`config.mk`:
```
export PLATFORM = ihp-sg13g2
export DESIGN_NAME = morse_tx_scheduler
export DESIGN_NICKNAME = d
export VERILOG_FILES = /design/src/rtl/morse_pkg.sv /design/src/rtl/morse_char_fifo.sv /design/src/rtl/morse_tx_scheduler.sv
export SDC_FILE = /design/constraint.sdc
export NUM_CORES = 1
export LEC_CHECK = 0
export ABC_AREA = 1
export BUFFER_PORTS_ARGS = -buffer_cell sg13g2_buf_2
export CAP_MARGIN = 25
export CORE_MARGIN = 18
export CORE_UTILIZATION = 50
export DETAILED_ROUTE_END_ITERATION = 10
export HOLD_SLACK_MARGIN = 0.08
export PLACE_DENSITY = 0.78
export REMOVE_ABC_BUFFERS = 1
export SKIP_CTS_REPAIR_TIMING = 1
export SYNTH_ARGS = -nofsm -noshare
export SYNTH_HDL_FRONTEND = slang
export SYNTH_SLANG_ARGS = --single-unit
```
`constraint.sdc`:
```
create_clock -name clk -period 1.6 [get_ports clk]
set_input_delay 0.16 -clock clk [delete_from_list [all_inputs] [get_ports clk]]
set_output_delay 0.16 -clock clk [all_outputs]
set_load 0.01 [all_outputs]
```
`src/rtl/morse_pkg.sv`:
```
// rtl/morse_pkg.sv - shared codes, state encoding and default timing for the Morse transmit path
package morse_pkg;

    localparam logic [4:0] CODE_NONE  = 5'd0;
    localparam logic [4:0] CODE_A     = 5'd1;
    localparam logic [4:0] CODE_Z     = 5'd26;
    localparam logic [4:0] CODE_SPACE = 5'd31;

    localparam int FIFO_DEPTH_DEF  = 8;
    localparam int GAP_CHAR_MS_DEF = 300;
    localparam int GAP_WORD_MS_DEF = 700;
    localparam int BUSY_TO_DEF     = 16;

    typedef enum logic [2:0] {
        IDLE,
        LOAD,
        START,
        WAIT_HI,
        WAIT_LO,
        GAP
    } sched_state_t;

endpackage

```
`src/rtl/morse_char_fifo.sv`:
```
// rtl/morse_char_fifo.sv - single-clock character queue with wrap-bit pointers
module morse_char_fifo #(
    parameter int DEPTH = 8,
    parameter int WIDTH = 5
) (
    input  logic                     clk,
    input  logic                     rst_n,
    input  logic                     push,
    input  logic                     pop,
    input  logic [WIDTH-1:0]         din,
    output logic [WIDTH-1:0]         dout,
    output logic [$clog2(DEPTH):0]   count,
    output logic                     full,
    output logic                     empty
);

    localparam int AW = $clog2(DEPTH);
    localparam int CW = AW + 1;

    logic [CW-1:0]    wr_ptr;
    logic [CW-1:0]    rd_ptr;
    logic [WIDTH-1:0] mem [DEPTH];
    logic             do_push;
    logic             do_pop;

    // Full/empty come from registered pointers, so a pop never frees a slot for a same-cycle push.
    assign count   = wr_ptr - rd_ptr;
    assign full    = (count == CW'(DEPTH));
    assign empty   = (count == '0);
    assign do_push = push && !full;
    assign do_pop  = pop && !empty;
    assign dout    = mem[rd_ptr[AW-1:0]];

    always_ff @(posedge clk or negedge rst_n) begin
        if (!rst_n) begin
            wr_ptr <= '0;
            rd_ptr <= '0;
        end else begin
            if (do_push) wr_ptr <= wr_ptr + CW'(1);
            if (do_pop)  rd_ptr <= rd_ptr + CW'(1);
        end
    end

    always_ff @(posedge clk) begin
        if (do_push) mem[wr_ptr[AW-1:0]] <= din;
    end

endmodule

```
`src/rtl/morse_tx_scheduler.sv`:
```
// rtl/morse_tx_scheduler.sv - queues keypad/host characters and paces the buzzer driver
module morse_tx_scheduler
    import morse_pkg::*;
#(
    parameter int FIFO_DEPTH  = FIFO_DEPTH_DEF,
    parameter int GAP_CHAR_MS = GAP_CHAR_MS_DEF,
    parameter int GAP_WORD_MS = GAP_WORD_MS_DEF,
    parameter int BUSY_TO     = BUSY_TO_DEF
) (
    input  logic                          clk,
    input  logic                          rst_n,
    input  logic                          clk_1khz,
    input  logic [4:0]                    key_code,
    input  logic                          key_valid,
    input  logic [4:0]                    host_code,
    input  logic                          host_valid,
    output logic                          host_ready,
    input  logic                          clr_flags,
    input  logic                          buz_busy,
    output logic [4:0]                    char_code,
    output logic                          buz_start,
    output logic [$clog2(FIFO_DEPTH):0]   fifo_count,
    output logic                          active,
    output logic                          ovf,
    output logic                          err
);

    localparam int GAP_MAX = (GAP_CHAR_MS > GAP_WORD_MS) ? GAP_CHAR_MS : GAP_WORD_MS;
    localparam int GW      = $clog2(GAP_MAX + 1);
    localparam int TW      = $clog2(BUSY_TO + 1);

    localparam logic [GW-1:0] GAP_CHAR_CNT = GW'(GAP_CHAR_MS);
    localparam logic [GW-1:0] GAP_WORD_CNT = GW'(GAP_WORD_MS);
    localparam logic [TW-1:0] TO_LAST      = TW'(BUSY_TO - 1);

    sched_state_t  state_q, state_d;
    logic          key_valid_q;
    logic          kp_push;
    logic [4:0]    kp_code;
    logic [2:0]    khz_sync;
    logic          ms_tick;
    logic          host_push;
    logic          fifo_push, fifo_pop, fifo_full, fifo_empty;
    logic [4:0]    fifo_din, fifo_dout;
    logic [GW-1:0] gap_cnt, gap_val;
    logic          gap_load, gap_dec;
    logic [TW-1:0] to_cnt;
    logic          err_set;

    // Keypad wins collisions; the host just sees ready low and retries next cycle.
    assign host_ready = rst_n && !fifo_full && !kp_push;
    assign host_push  = host_valid && host_ready;
    assign fifo_push  = kp_push || host_push;
    assign fifo_din   = kp_push ? kp_code : host_code;
    assign ms_tick    = khz_sync[1] && !khz_sync[2];
    assign active     = (state_q != IDLE);

    morse_char_fifo #(
        .DEPTH (FIFO_DEPTH),
        .WIDTH (5)
    ) u_fifo (
        .clk   (clk),
        .rst_n (rst_n),
        .push  (fifo_push),
        .pop   (fifo_pop),
        .din   (fifo_din),
        .dout  (fifo_dout),
        .count (fifo_count),
        .full  (fifo_full),
        .empty (fifo_empty)
    );

    always_ff @(posedge clk or negedge rst_n) begin
        if (!rst_n) begin
            key_valid_q <= 1'b0;
            kp_push     <= 1'b0;
            kp_code     <= '0;
            khz_sync    <= '0;
        end else begin
            key_valid_q <= key_valid;
            kp_push     <= key_valid && !key_valid_q;
            kp_code     <= key_code;
            khz_sync    <= {khz_sync[1:0], clk_1khz};
        end
    end

    always_ff @(posedge clk or negedge rst_n) begin
        if (!rst_n) state_q <= IDLE;
        else        state_q <= state_d;
    end

    always_comb begin
        state_d   = state_q;
        fifo_pop  = 1'b0;
        buz_start = 1'b0;
        gap_load  = 1'b0;
        gap_val   = GAP_CHAR_CNT;
        gap_dec   = 1'b0;
        err_set   = 1'b0;
        case (state_q)
            IDLE: begin
                if (!fifo_empty) begin
                    fifo_pop = 1'b1;
                    state_d  = LOAD;
                end
            end
            LOAD: begin
                if (char_code == CODE_SPACE) begin
                    gap_load = 1'b1;
                    gap_val  = GAP_WORD_CNT;
                    state_d  = GAP;
                end else begin
                    state_d = START;
                end
            end
            START: begin
                buz_start = 1'b1;
                state_d   = WAIT_HI;
            end
            WAIT_HI: begin
                if (buz_busy) begin
                    state_d = WAIT_LO;
                end else if (to_cnt == TO_LAST) begin
                    err_set  = 1'b1;
                    gap_load = 1'b1;
                    state_d  = GAP;
                end
            end
            WAIT_LO: begin
                if (!buz_busy) begin
                    gap_load = 1'b1;
                    state_d  = GAP;
                end
            end
            GAP: begin
                // Gap is N ticks, so real silence is N-1..N ms depending on tick phase.
                if (ms_tick) begin
                    gap_dec = (gap_cnt != '0);
                    if (gap_cnt <= GW'(1)) state_d = IDLE;
                end
            end
            default: state_d = IDLE;
        endcase
    end

    always_ff @(posedge clk or negedge rst_n) begin
        if (!rst_n) begin
            char_code <= '0;
            gap_cnt   <= '0;
            to_cnt    <= '0;
            ovf       <= 1'b0;
            err       <= 1'b0;
        end else begin
            if (fifo_pop) char_code <= fifo_dout;
            if (gap_load)     gap_cnt <= gap_val;
            else if (gap_dec) gap_cnt <= gap_cnt - GW'(1);
            if (state_q == WAIT_HI) to_cnt <= to_cnt + TW'(1);
            else                    to_cnt <= '0;
            ovf <= (kp_push && fifo_full) || (ovf && !clr_flags);
            err <= err_set || (err && !clr_flags);
        end
    end

endmodule

```
# After elaboration in Yosys (flattened, before gate mapping)
# Memories as Yosys holds them, arrays and structs flattened. A register that Yosys moved wholly into a read port is not among the register bits.
# Cells that the tools add are included.
# word_totals
regBits,38
latch_bits,0
ram_bits,40
mem_bits_ro,0
output_inout_bits,14
word_cells,84
memories,1
# memory_table
memory,depth,width,rd,rd_ports_with_merged_regs,write_ports,line_no,text
u_fifo.mem,8,5,1,1,1,morse_char_fifo.sv:22,logic [WIDTH-1:0] mem [DEPTH];
# classes
addsub,5
multipliers,0
n_div,0
order_cmp,1
eq_ne,13
shift,0
muxes,27
n_bitwise,0
reduce_logical,26
# op_table
operator,n
$mux 10,4
$mux 3,7
$pmux 3 s6,1
$mux 1,12
$le 10x1->1 const B,1
$logic_and 1x1->1,10
$mux 5,2
$reduce_bool 10->1,1
$sub 10x1->10 const B,1
$add 4x1->4 const B,2
$ne 2x2->1 const B,4
$logic_not 1->1,7
$eq 3x2->1 const B,2
$eq 3x3->1 const B,2
$add 5x1->5 const B,1
$eq 5x4->1 const B,1
$eq 5x5->1 const B,1
$reduce_and 5->1,1
$eq 4x4->1 const B,1
$logic_not 4->1,1
$sub 4x4->4,1
$eq 3x1->1 const B,1
$logic_not 3->1,1
$logic_or 1x1->1,3
4 further kinds,4

# Longest topological paths before layout
# Gate-level depths: netlist of run 1.
# depth
depth_word,10
ltp_mapped,13
ltp_nobuf,13

# Cells and area by module
# A second synthesis of run 1 with hierarchy kept.
# hier_totals
hier_cells,445
hier_area_um2,7359.1
# by_module_without_submodules
mod,n_inst,cells_per_inst,area_each_um2,seq_area_each_um2
morse_char_fifo,1,260,4318.1,2351.5
morse_tx_scheduler,1,185,3040.9,1714.6

# Least setup slack after synthesis of run 1
# OpenSTA, ideal clock, no wires.
# synth_path
kind,flip-flop to flip-flop
startpoint,register u_fifo.wr_ptr[2]
endpoint,memory u_fifo.mem[2][0]
setup_ns,0.118
t_arrival_ns,1.179
slack_ns,0.303
path_stages_with_launch,13
path_buffers,2
cell_sequence,dfrbpq_1 buf_16 xnor2_1 nor2b_2 nor2b_2 nor2b_2 nor2_2 nand2_2 nand3_1 nor2b_2 buf_4 nand3_1 nand2_1
# synth_via
elab_chain_cells,10
# synth_lines
element,line_no,text
start: declaration,morse_char_fifo.sv:20,logic [CW-1:0] wr_ptr;
start signal: assignment,morse_char_fifo.sv:39,if (do_push) wr_ptr <= wr_ptr + CW'(1);
$sub 4x4->4 (*),morse_char_fifo.sv:27,assign count = wr_ptr - rd_ptr;
named net fifo_count[3],morse_tx_scheduler.sv:22,"output logic [$clog2(FIFO_DEPTH):0] fifo_count,"
$eq 4x4->1 (*),morse_char_fifo.sv:28,assign full = (count == CW'(DEPTH));
$logic_not 1->1 (*),"morse_char_fifo.sv:30, morse_tx_scheduler.sv:51",
$logic_and 1x1->1 (2 in a row),morse_tx_scheduler.sv:51,assign host_ready = rst_n && !fifo_full && !kp_push;
$logic_and 1x1->1,morse_tx_scheduler.sv:52,assign host_push = host_valid && host_ready;
$logic_or 1x1->1,morse_tx_scheduler.sv:53,assign fifo_push = kp_push || host_push;
$logic_and 1x1->1 (*),morse_char_fifo.sv:30,assign do_push = push && !full;
$mux 1 (*),morse_char_fifo.sv:45,if (do_push) mem[wr_ptr[AW-1:0]] <= din;
$mux 1 (implied by the code) (*),morse_char_fifo.sv:45,
end: declaration,morse_char_fifo.sv:22,
# Mark *: on every way through the listed nets, which the timed path passes. The rest lies on a longest branch.

# Final worst setup path of run 1
# layout_path
startpoint,register u_fifo.wr_ptr[2]
endpoint,memory u_fifo.mem[7][4]
# layout_via
elab_chain_cells,10
# layout_lines
element,line_no
$sub 4x4->4,morse_char_fifo.sv:27
$eq 4x4->1,morse_char_fifo.sv:28
$logic_not 1->1,"morse_char_fifo.sv:30, morse_tx_scheduler.sv:51"
$logic_and 1x1->1 (2 in a row),morse_tx_scheduler.sv:51
$logic_and 1x1->1,morse_tx_scheduler.sv:52
$logic_or 1x1->1,morse_tx_scheduler.sv:53
$logic_and 1x1->1,morse_char_fifo.sv:30
$mux 1,morse_char_fifo.sv:45
$mux 1 (implied by the code),morse_char_fifo.sv:45
# Parallel ways exist; a longest one is shown, timed or not.

==> impl_results.md, run 1 <==
* Final non-filler cell total at 600
* Clk slew on worst S/H paths at 0.04 ns
* Mean area per synthesized cell at 16.0 um^2
* Via count at 3403
* GP Congestion at 0.477
* Multi-input logic area at 2830 um^2
* Vias/cell at 5.67
* Post-synthesis compound-gate area fraction at 11.9%
* Area after DPL at 8010 um^2
* Hold_sp: buz_busy
* Largest fanout on the critical path at 8
* Core area at 14200 um^2
* Flop2flop setup slack at 0.11 ns
* DR pass1 iterations at 5
* Clock latency on the worst-skew pair at 0.34 ns
* Setup TNS at 0 ns
* Flop pwr share at 52.8%
* Failing checks: fanout limit
* CTS buffer count at 17
* WL/cell at 22.0 um
* Fillers at 735
* Die W at 158 um
* Pint at 5.65 mW
* Worst r2r src: u_fifo.wr_ptr[2]$_DFFE_PN0P_
* Largest family of logic cells by synthesized area: simple AND/OR/NAND/NOR gates
* Synth top area cells: dfrbpq_1, nand2_1, o21ai_1
* Top Ports at 31
* Vias in the first global route at 3288
* Layout area overhead at 18.0%
* Clock buffer depth at 2
* Area of the mapped netlist at 7400 um^2
* Global-route wire length before repair at 20.8 mm
* Leakage power at 392 nW
* Combinational fraction of design power at 30.5%
* Top cells by count, synth: dfrbpq_1, nand2_1, inv_1, o21ai_1, a21oi_1
* Worst Hold End: state_q[1]$_DFFE_PN0P_
* Chip height at 158 um
* Slew Limit Fails at 0
* R2R Path End: u_fifo.mem[7][4]$_DFFE_PP_
* Fin. Hold Viols at 0
* Diodes inserted at 0
* Root buf cell: buf_4
* Mux contribution to synthesized area at 0.980%
* Final wirelength at 13.2 mm
* Port bufs at 30
* Slew @ Worst Pin at 0.365 ns
* Initial core utilization at 52.0%
* Initial antenna violation count at 0
* FF+latch count, synth at 83
* Startpoint Class: flop
* Post-route DRC at 0
* Total GRT Usage at 7.44%
* Max-fanout violation count at 1
* Fmax at 670 MHz
* Detailed Place HPWL at 9.98 mm
* Largest net degree at the start of global routing at 17
* Tap cells at 0
* Hold WC Path Type: input pin to flop
* H-tree levels at 4
* Post-synthesis xor/xnor area fraction at 2.35%
* Crit path DAT at 1.67 ns
* Sequential area share after synthesis at 54.9%
* Share of cells above drive strength 1 at 14.7%
* Number of cells after detailed placement at 550
* Post-route ant nets at 0
* Setup CP Type: flop to flop
* Biggest area consumer among synthesized cells: dfrbpq_1
* Worst hold stages at 4
* Gr ovfl total at 0
* Mapped Cells at 464
* Post-Layout Inst Area at 8740 um^2
* Yosys top cell area share at 54.9%
* Tmin final at 1.49 ns
* Max_cap viols at 0
* P_sw at 2.31 mW
* Outcome: complete, but fails checks
* Synth warn at 1
* Max-slew headroom at 85.4%
* Starting DRC count in detailed routing at 281
* Top-count cell post-synth: dfrbpq_1
* Top FF cell, synth: dfrbpq_1
* CP required at 1.78 ns
* Clk sinks at 83
* Part of the cycle the worst path needs at 93.2%
* Net count, final at 606
* Floorplan row count at 31
* Final Setup Violations at 0
* Peak supply drop at 0.0216 V
* Clock Skews at 0.00476 ns
* FF-to-FF path depth at 8
* Simple-Gate Fraction of Synth Area at 22.8%
* P per Cell Area at 911 nW/um^2
* Sw frac at 29.0%
* Cell variety after synth at 33
* CTS tree: done
* Die area at 24900 um^2
* Worst setup EP type: flop
* Clock power share at 16.7%
* Seq. cell area at 4070 um^2
==> metrics by stage <==
step | utilization (%) | setup WS (ns) | hold slack, ns | total power [mW]
2_1_floorplan | - | 0.134 | 0.184 | 5.70
3_3_place_gp | 56.3 | 0.156 | 0.187 | 6.42
3_5_place_dp | 56.3 | 0.0537 | 0.184 | 6.52
4_1_cts | 59.6 | 0.0141 | -0.103 | 7.88
5_1_grt | 61.4 | -0.0135 | 0.100 | 8.45
6_report | 61.4 | 0.108 | 0.0877 | 7.96
==> layer usage <==
layer   global-route usage [%]  wire length [um]  vias to the layer above
Metal3                    10.7              5230                      131
Metal1                       -                 -                     1799
Metal2                    19.9              7140                     1471
Metal4                   0.165               832                        2
Metal5                       0                19                        -
==> worst max-delay path, stage by stage (launching register included) <==
cell and delay, ns:
dfrbpq_1 0.24, xnor2_1 0.14, buf_2 0.11, xnor2_1 0.12
nor2b_2 0.09, a21oi_2 0.13, nand2_1 0.20, buf_2 0.17
o21ai_1 0.14
==> kinds of logic (layout without fill, tap and decap cells) <==
family | count (synthesis) | count (layout)
compound gates | 93 | 93
mux | 4 | 4
buf+inv | 73 | 170
flops | 83 | 83
simple gates | 198 | 198
xor+xnor | 12 | 12
other cells | 1 | 40
==> flip-flops by register name, indices dropped and copies added, names as in the netlist <==
register,count
u_fifo.wr_ptr,4
gap_cnt,10
kp_push,1
ovf,1
kp_code,5
to_cnt,5
u_fifo.mem,40
khz_sync,3
key_valid_q,1
err,1
u_fifo.rd_ptr,4
state_q,3
char_code,5
==> cell type report <==
class	count	area share [%]
clock buffers	17	4.49
clock inverters	13	0.810
inverters	63	4.13
multi-input cells	307	32.4
flip-flops and latches	83	46.6
tie cells	40	3.32
repair buffers	77	8.28
==> cell usage in the layout, fill, tap and decap left out, drive strengths merged <==
cell type / instances
nand3b: 1
xor2: 3
xnor2: 9
mux2: 4
a21o: 4
nor3: 20
a221oi: 1
nand4: 4
buf: 85
inv: 76
o21ai: 55
nand2: 90
a21oi: 30
and3: 1
nor2b: 20
nand2b: 7
and2: 1
nor2: 30
tiehi: 40
dlygate4sd3: 9
dfrbpq: 83
a22oi: 3
nor4: 4
nand3: 20
==> power groups by stage <==
stage | registers (mW) | clock network [mW] | logic, mW
4_1_cts | 4.19 | 1.36 | 2.33
6_report | 4.20 | 1.33 | 2.42
3_5_place_dp | 4.21 | 0 | 2.30
3_3_place_gp | 4.19 | 0 | 2.23
5_1_grt | 4.27 | 1.44 | 2.73
2_1_floorplan | 4.18 | 0 | 1.52
==> how the worst max path moves through the flow <==
stage                     slack, ns                          to                         start  cells after the start
after detailed placement       0.05  u_fifo.mem[4][1]$_DFFE_PP_  u_fifo.wr_ptr[1]$_DFFE_PN0P_                     11
final                          0.11  u_fifo.mem[7][4]$_DFFE_PP_  u_fifo.wr_ptr[2]$_DFFE_PN0P_                      8
after global routing          -0.01      gap_cnt[4]$_DFFE_PN0P_        state_q[0]$_DFFE_PN0P_                     12
after CTS                      0.01                  host_ready  u_fifo.wr_ptr[1]$_DFFE_PN0P_                      8
after global placement         0.16  u_fifo.mem[6][3]$_DFFE_PP_  u_fifo.wr_ptr[0]$_DFFE_PN0P_                     11
after floorplan                0.13  u_fifo.mem[2][0]$_DFFE_PP_  u_fifo.rd_ptr[0]$_DFFE_PN0P_                      9
(Power assumes the default switching activity.)
==> run 2, diff against run 1 <==
--- a/config.mk
+++ b/config.mk
@@ -10,3 +10,2 @@
 export CAP_MARGIN = 25
-export CORE_MARGIN = 18
 export CORE_UTILIZATION = 50
@@ -14,3 +13,3 @@
 export HOLD_SLACK_MARGIN = 0.08
-export PLACE_DENSITY = 0.78
+export PLACE_DENSITY = 0.79
 export REMOVE_ABC_BUFFERS = 1
==> constraint.sdc (replaced) <==
create_clock -name clk -period 1.6 [get_ports clk]
set_input_delay 0.32 -clock clk [delete_from_list [all_inputs] [get_ports clk]]
set_output_delay 0.32 -clock clk [all_outputs]
set_load 0.01 [all_outputs]
==> impl_results.md, run 2 (same netlist as run 1, synthesis figures left out) <==
* CTS tree: done
* Detailed Place HPWL at 10.0 mm (+0.22%)
* Slew Limit Fails at 0 (unchanged)
* CP required at 1.28 ns (-0.50 ns)
* Vias in the first global route at 3392 (+3.2%)
* Clock Skews at 0.00357 ns (-0.00119 ns)
* Starting DRC count in detailed routing at 239 (-15%)
* Global-route wire length before repair at 20.6 mm (-0.90%)
* Crit path DAT at 1.23 ns (-0.44 ns)
* Post-route DRC at 0 (unchanged)
* Worst setup EP type: output port
* Initial core utilization at 52.2% (+0.21 points)
* Root buf cell: buf_4
* Part of the cycle the worst path needs at 96.8% (+3.6 points)
* Post-Layout Inst Area at 8720 um^2 (-0.19%)
* Final wirelength at 13.1 mm (-0.70%)
* Max-fanout violation count at 1 (unchanged)
* Clock latency on the worst-skew pair at 0.34 ns (about the same)
* Slew @ Worst Pin at 0.372 ns (+0.00698 ns)
* Clk slew on worst S/H paths at 0.03 ns (about the same)
* Hold WC Path Type: input pin to flop
* Seq. cell area at 4080 um^2 (about the same)
* DR pass1 iterations at 4 (-1)
* Port bufs at 30 (unchanged)
* Largest fanout on the critical path at 5 (-3)
* Fmax at 645 MHz (-3.7%)
* Die W at 157 um (-0.63%)
* Total GRT Usage at 7.45% (+0.013 points)
* Die area at 24600 um^2 (-1.3%)
* CTS buffer count at 17 (unchanged)
* Floorplan row count at 31 (unchanged)
* Failing checks: fanout limit
* Outcome: complete, but fails checks
* P per Cell Area at 917 nW/um^2 (+0.64%)
* Tap cells at 0 (unchanged)
* Net count, final at 608 (+0.33%)
* Worst Slack Setup Final at 0.0507 ns (-0.0574 ns)
* Max-slew headroom at 85.1% (-0.28 points)
* WL/cell at 21.8 um (-1.0%)
* Multi-input logic area at 2820 um^2 (-0.26%)
* Via count at 3462 (+1.7%)
* Clock buffer depth at 2 (unchanged)
* Startpoint Class: flop
* Area after DPL at 8010 um^2 (about the same)
* GP Congestion at 0.444 (-6.9%)
* Max_cap viols at 0 (unchanged)
* Largest net degree at the start of global routing at 17 (unchanged)
* Setup TNS at 0 ns (unchanged)
* Top Ports at 31 (unchanged)
* Leakage power at 393 nW (+0.22%)
* Setup CP Type: flop to output port
* Peak supply drop at 0.0311 V (+44%)
* RSZ-0062 raised after global routing: true
* Tmin final at 1.55 ns (+0.0574 ns)
* Core area at 14200 um^2 (-0.39%)
* Commonest cells after routing, fill and taps aside: nand2_1, dfrbpq_1, inv_1
* Final core occ at 61.5% (+0.13 points)
* Initial antenna violation count at 0 (unchanged)
* H-tree levels at 4 (unchanged)
* Fillers at 711 (-3.3%)
* Chip height at 157 um (-0.63%)
* Post-route ant nets at 0 (unchanged)
* Most common cell after layout, fill and taps aside: nand2_1
* DP Worst Slack at 0.0770 ns (+0.0233 ns)
* Max reg flops at 40 (unchanged)
* Vias/cell at 5.75 (+1.4%)
* Diodes inserted at 0 (unchanged)
* Fin. Hold Viols at 0 (unchanged)
* Share of cells above drive strength 1 at 14.6% (-0.049 points)
* Clk sinks at 83 (unchanged)
* Layout area overhead at 17.8%
* Final Setup Violations at 0 (unchanged)
* Gr ovfl total at 0 (unchanged)
## run 2: cell types whose count changed in the layout (fill, tap and decap cells not counted)
cell / before / now
buf_4: 2 / 3
nor2_2: 7 / 5
dfrbpq_1: 80 / 78
dfrbpq_2: 3 / 5
buf_1: 33 / 37
dlygate4sd3_1: 9 / 7
nor2_1: 23 / 25
buf_8: 17 / 16
## run 2: where the power goes
group | internal, mW | total (mW) | switching (mW)
clock network | 0.779 | 1.34 | 0.558
registers | 3.88 | 4.19 | 0.314
logic | 1.02 | 2.47 | 1.45
total | 5.68 | 8.00 | 2.32
## run 2: cell type report
cell class | instances | share of cell area [%]
inverter | 63 | 4.14
tie | 40 | 3.33
sequential | 83 | 46.7
clock inverter | 13 | 0.811
timing repair buffer | 79 | 8.15
clock buffer | 17 | 4.49
multi-input combinational | 307 | 32.3
## run 2: critical path, cell delays in order (launching register included)
cell	delay, ns
dfrbpq_2	0.21
inv_4	0.05
nand2_2	0.07
a21oi_2	0.10
nor2b_2	0.06
nor2b_2	0.06
nor2b_2	0.04
nor2_2	0.06
nand2_2	0.07
and3_1	0.09
buf_2	0.08
## run 2: final timing paths
path / cells after the start / start / slack, ns / end
hold reg to reg: 0 / khz_sync[0]$_DFF_PN0_ / 0.19 / khz_sync[1]$_DFF_PN0_
min in group asynchronous: 1 / rst_n / 0.19 / khz_sync[2]$_DFF_PN0_
hold / removal: 2 / clr_flags / 0.14 / err$_DFF_PN0_
max in group asynchronous: 4 / rst_n / 0.63 / u_fifo.rd_ptr[3]$_DFFE_PN0P_
setup / recovery: 10 / u_fifo.wr_ptr[1]$_DFFE_PN0P_ / 0.05 / host_ready
setup reg to reg: 14 / u_fifo.wr_ptr[1]$_DFFE_PN0P_ / 0.11 / u_fifo.mem[4][4]$_DFFE_PP_
## run 2: stage by stage
step | power [mW] | hold WS [ns] | std cells
floorplan | 5.70 | 0.184 | 493
global placement | 6.41 | 0.187 | 551
detailed placement | 6.51 | 0.185 | 551
CTS | 7.86 | 0.0501 | 581
global route | 8.46 | 0.121 | 602
finish | 8.00 | 0.139 | 602
## run 2: layer usage
layer   vias up  share of wire (%)  wire (um)  global-route usage, %
Metal1     1805                  -          -                      -
Metal4        0                6.0        786                  0.205
Metal2     1519                 54       7130                   19.4
Metal3      138                 40       5220                   11.1
Metal5        -                  0          0                      0
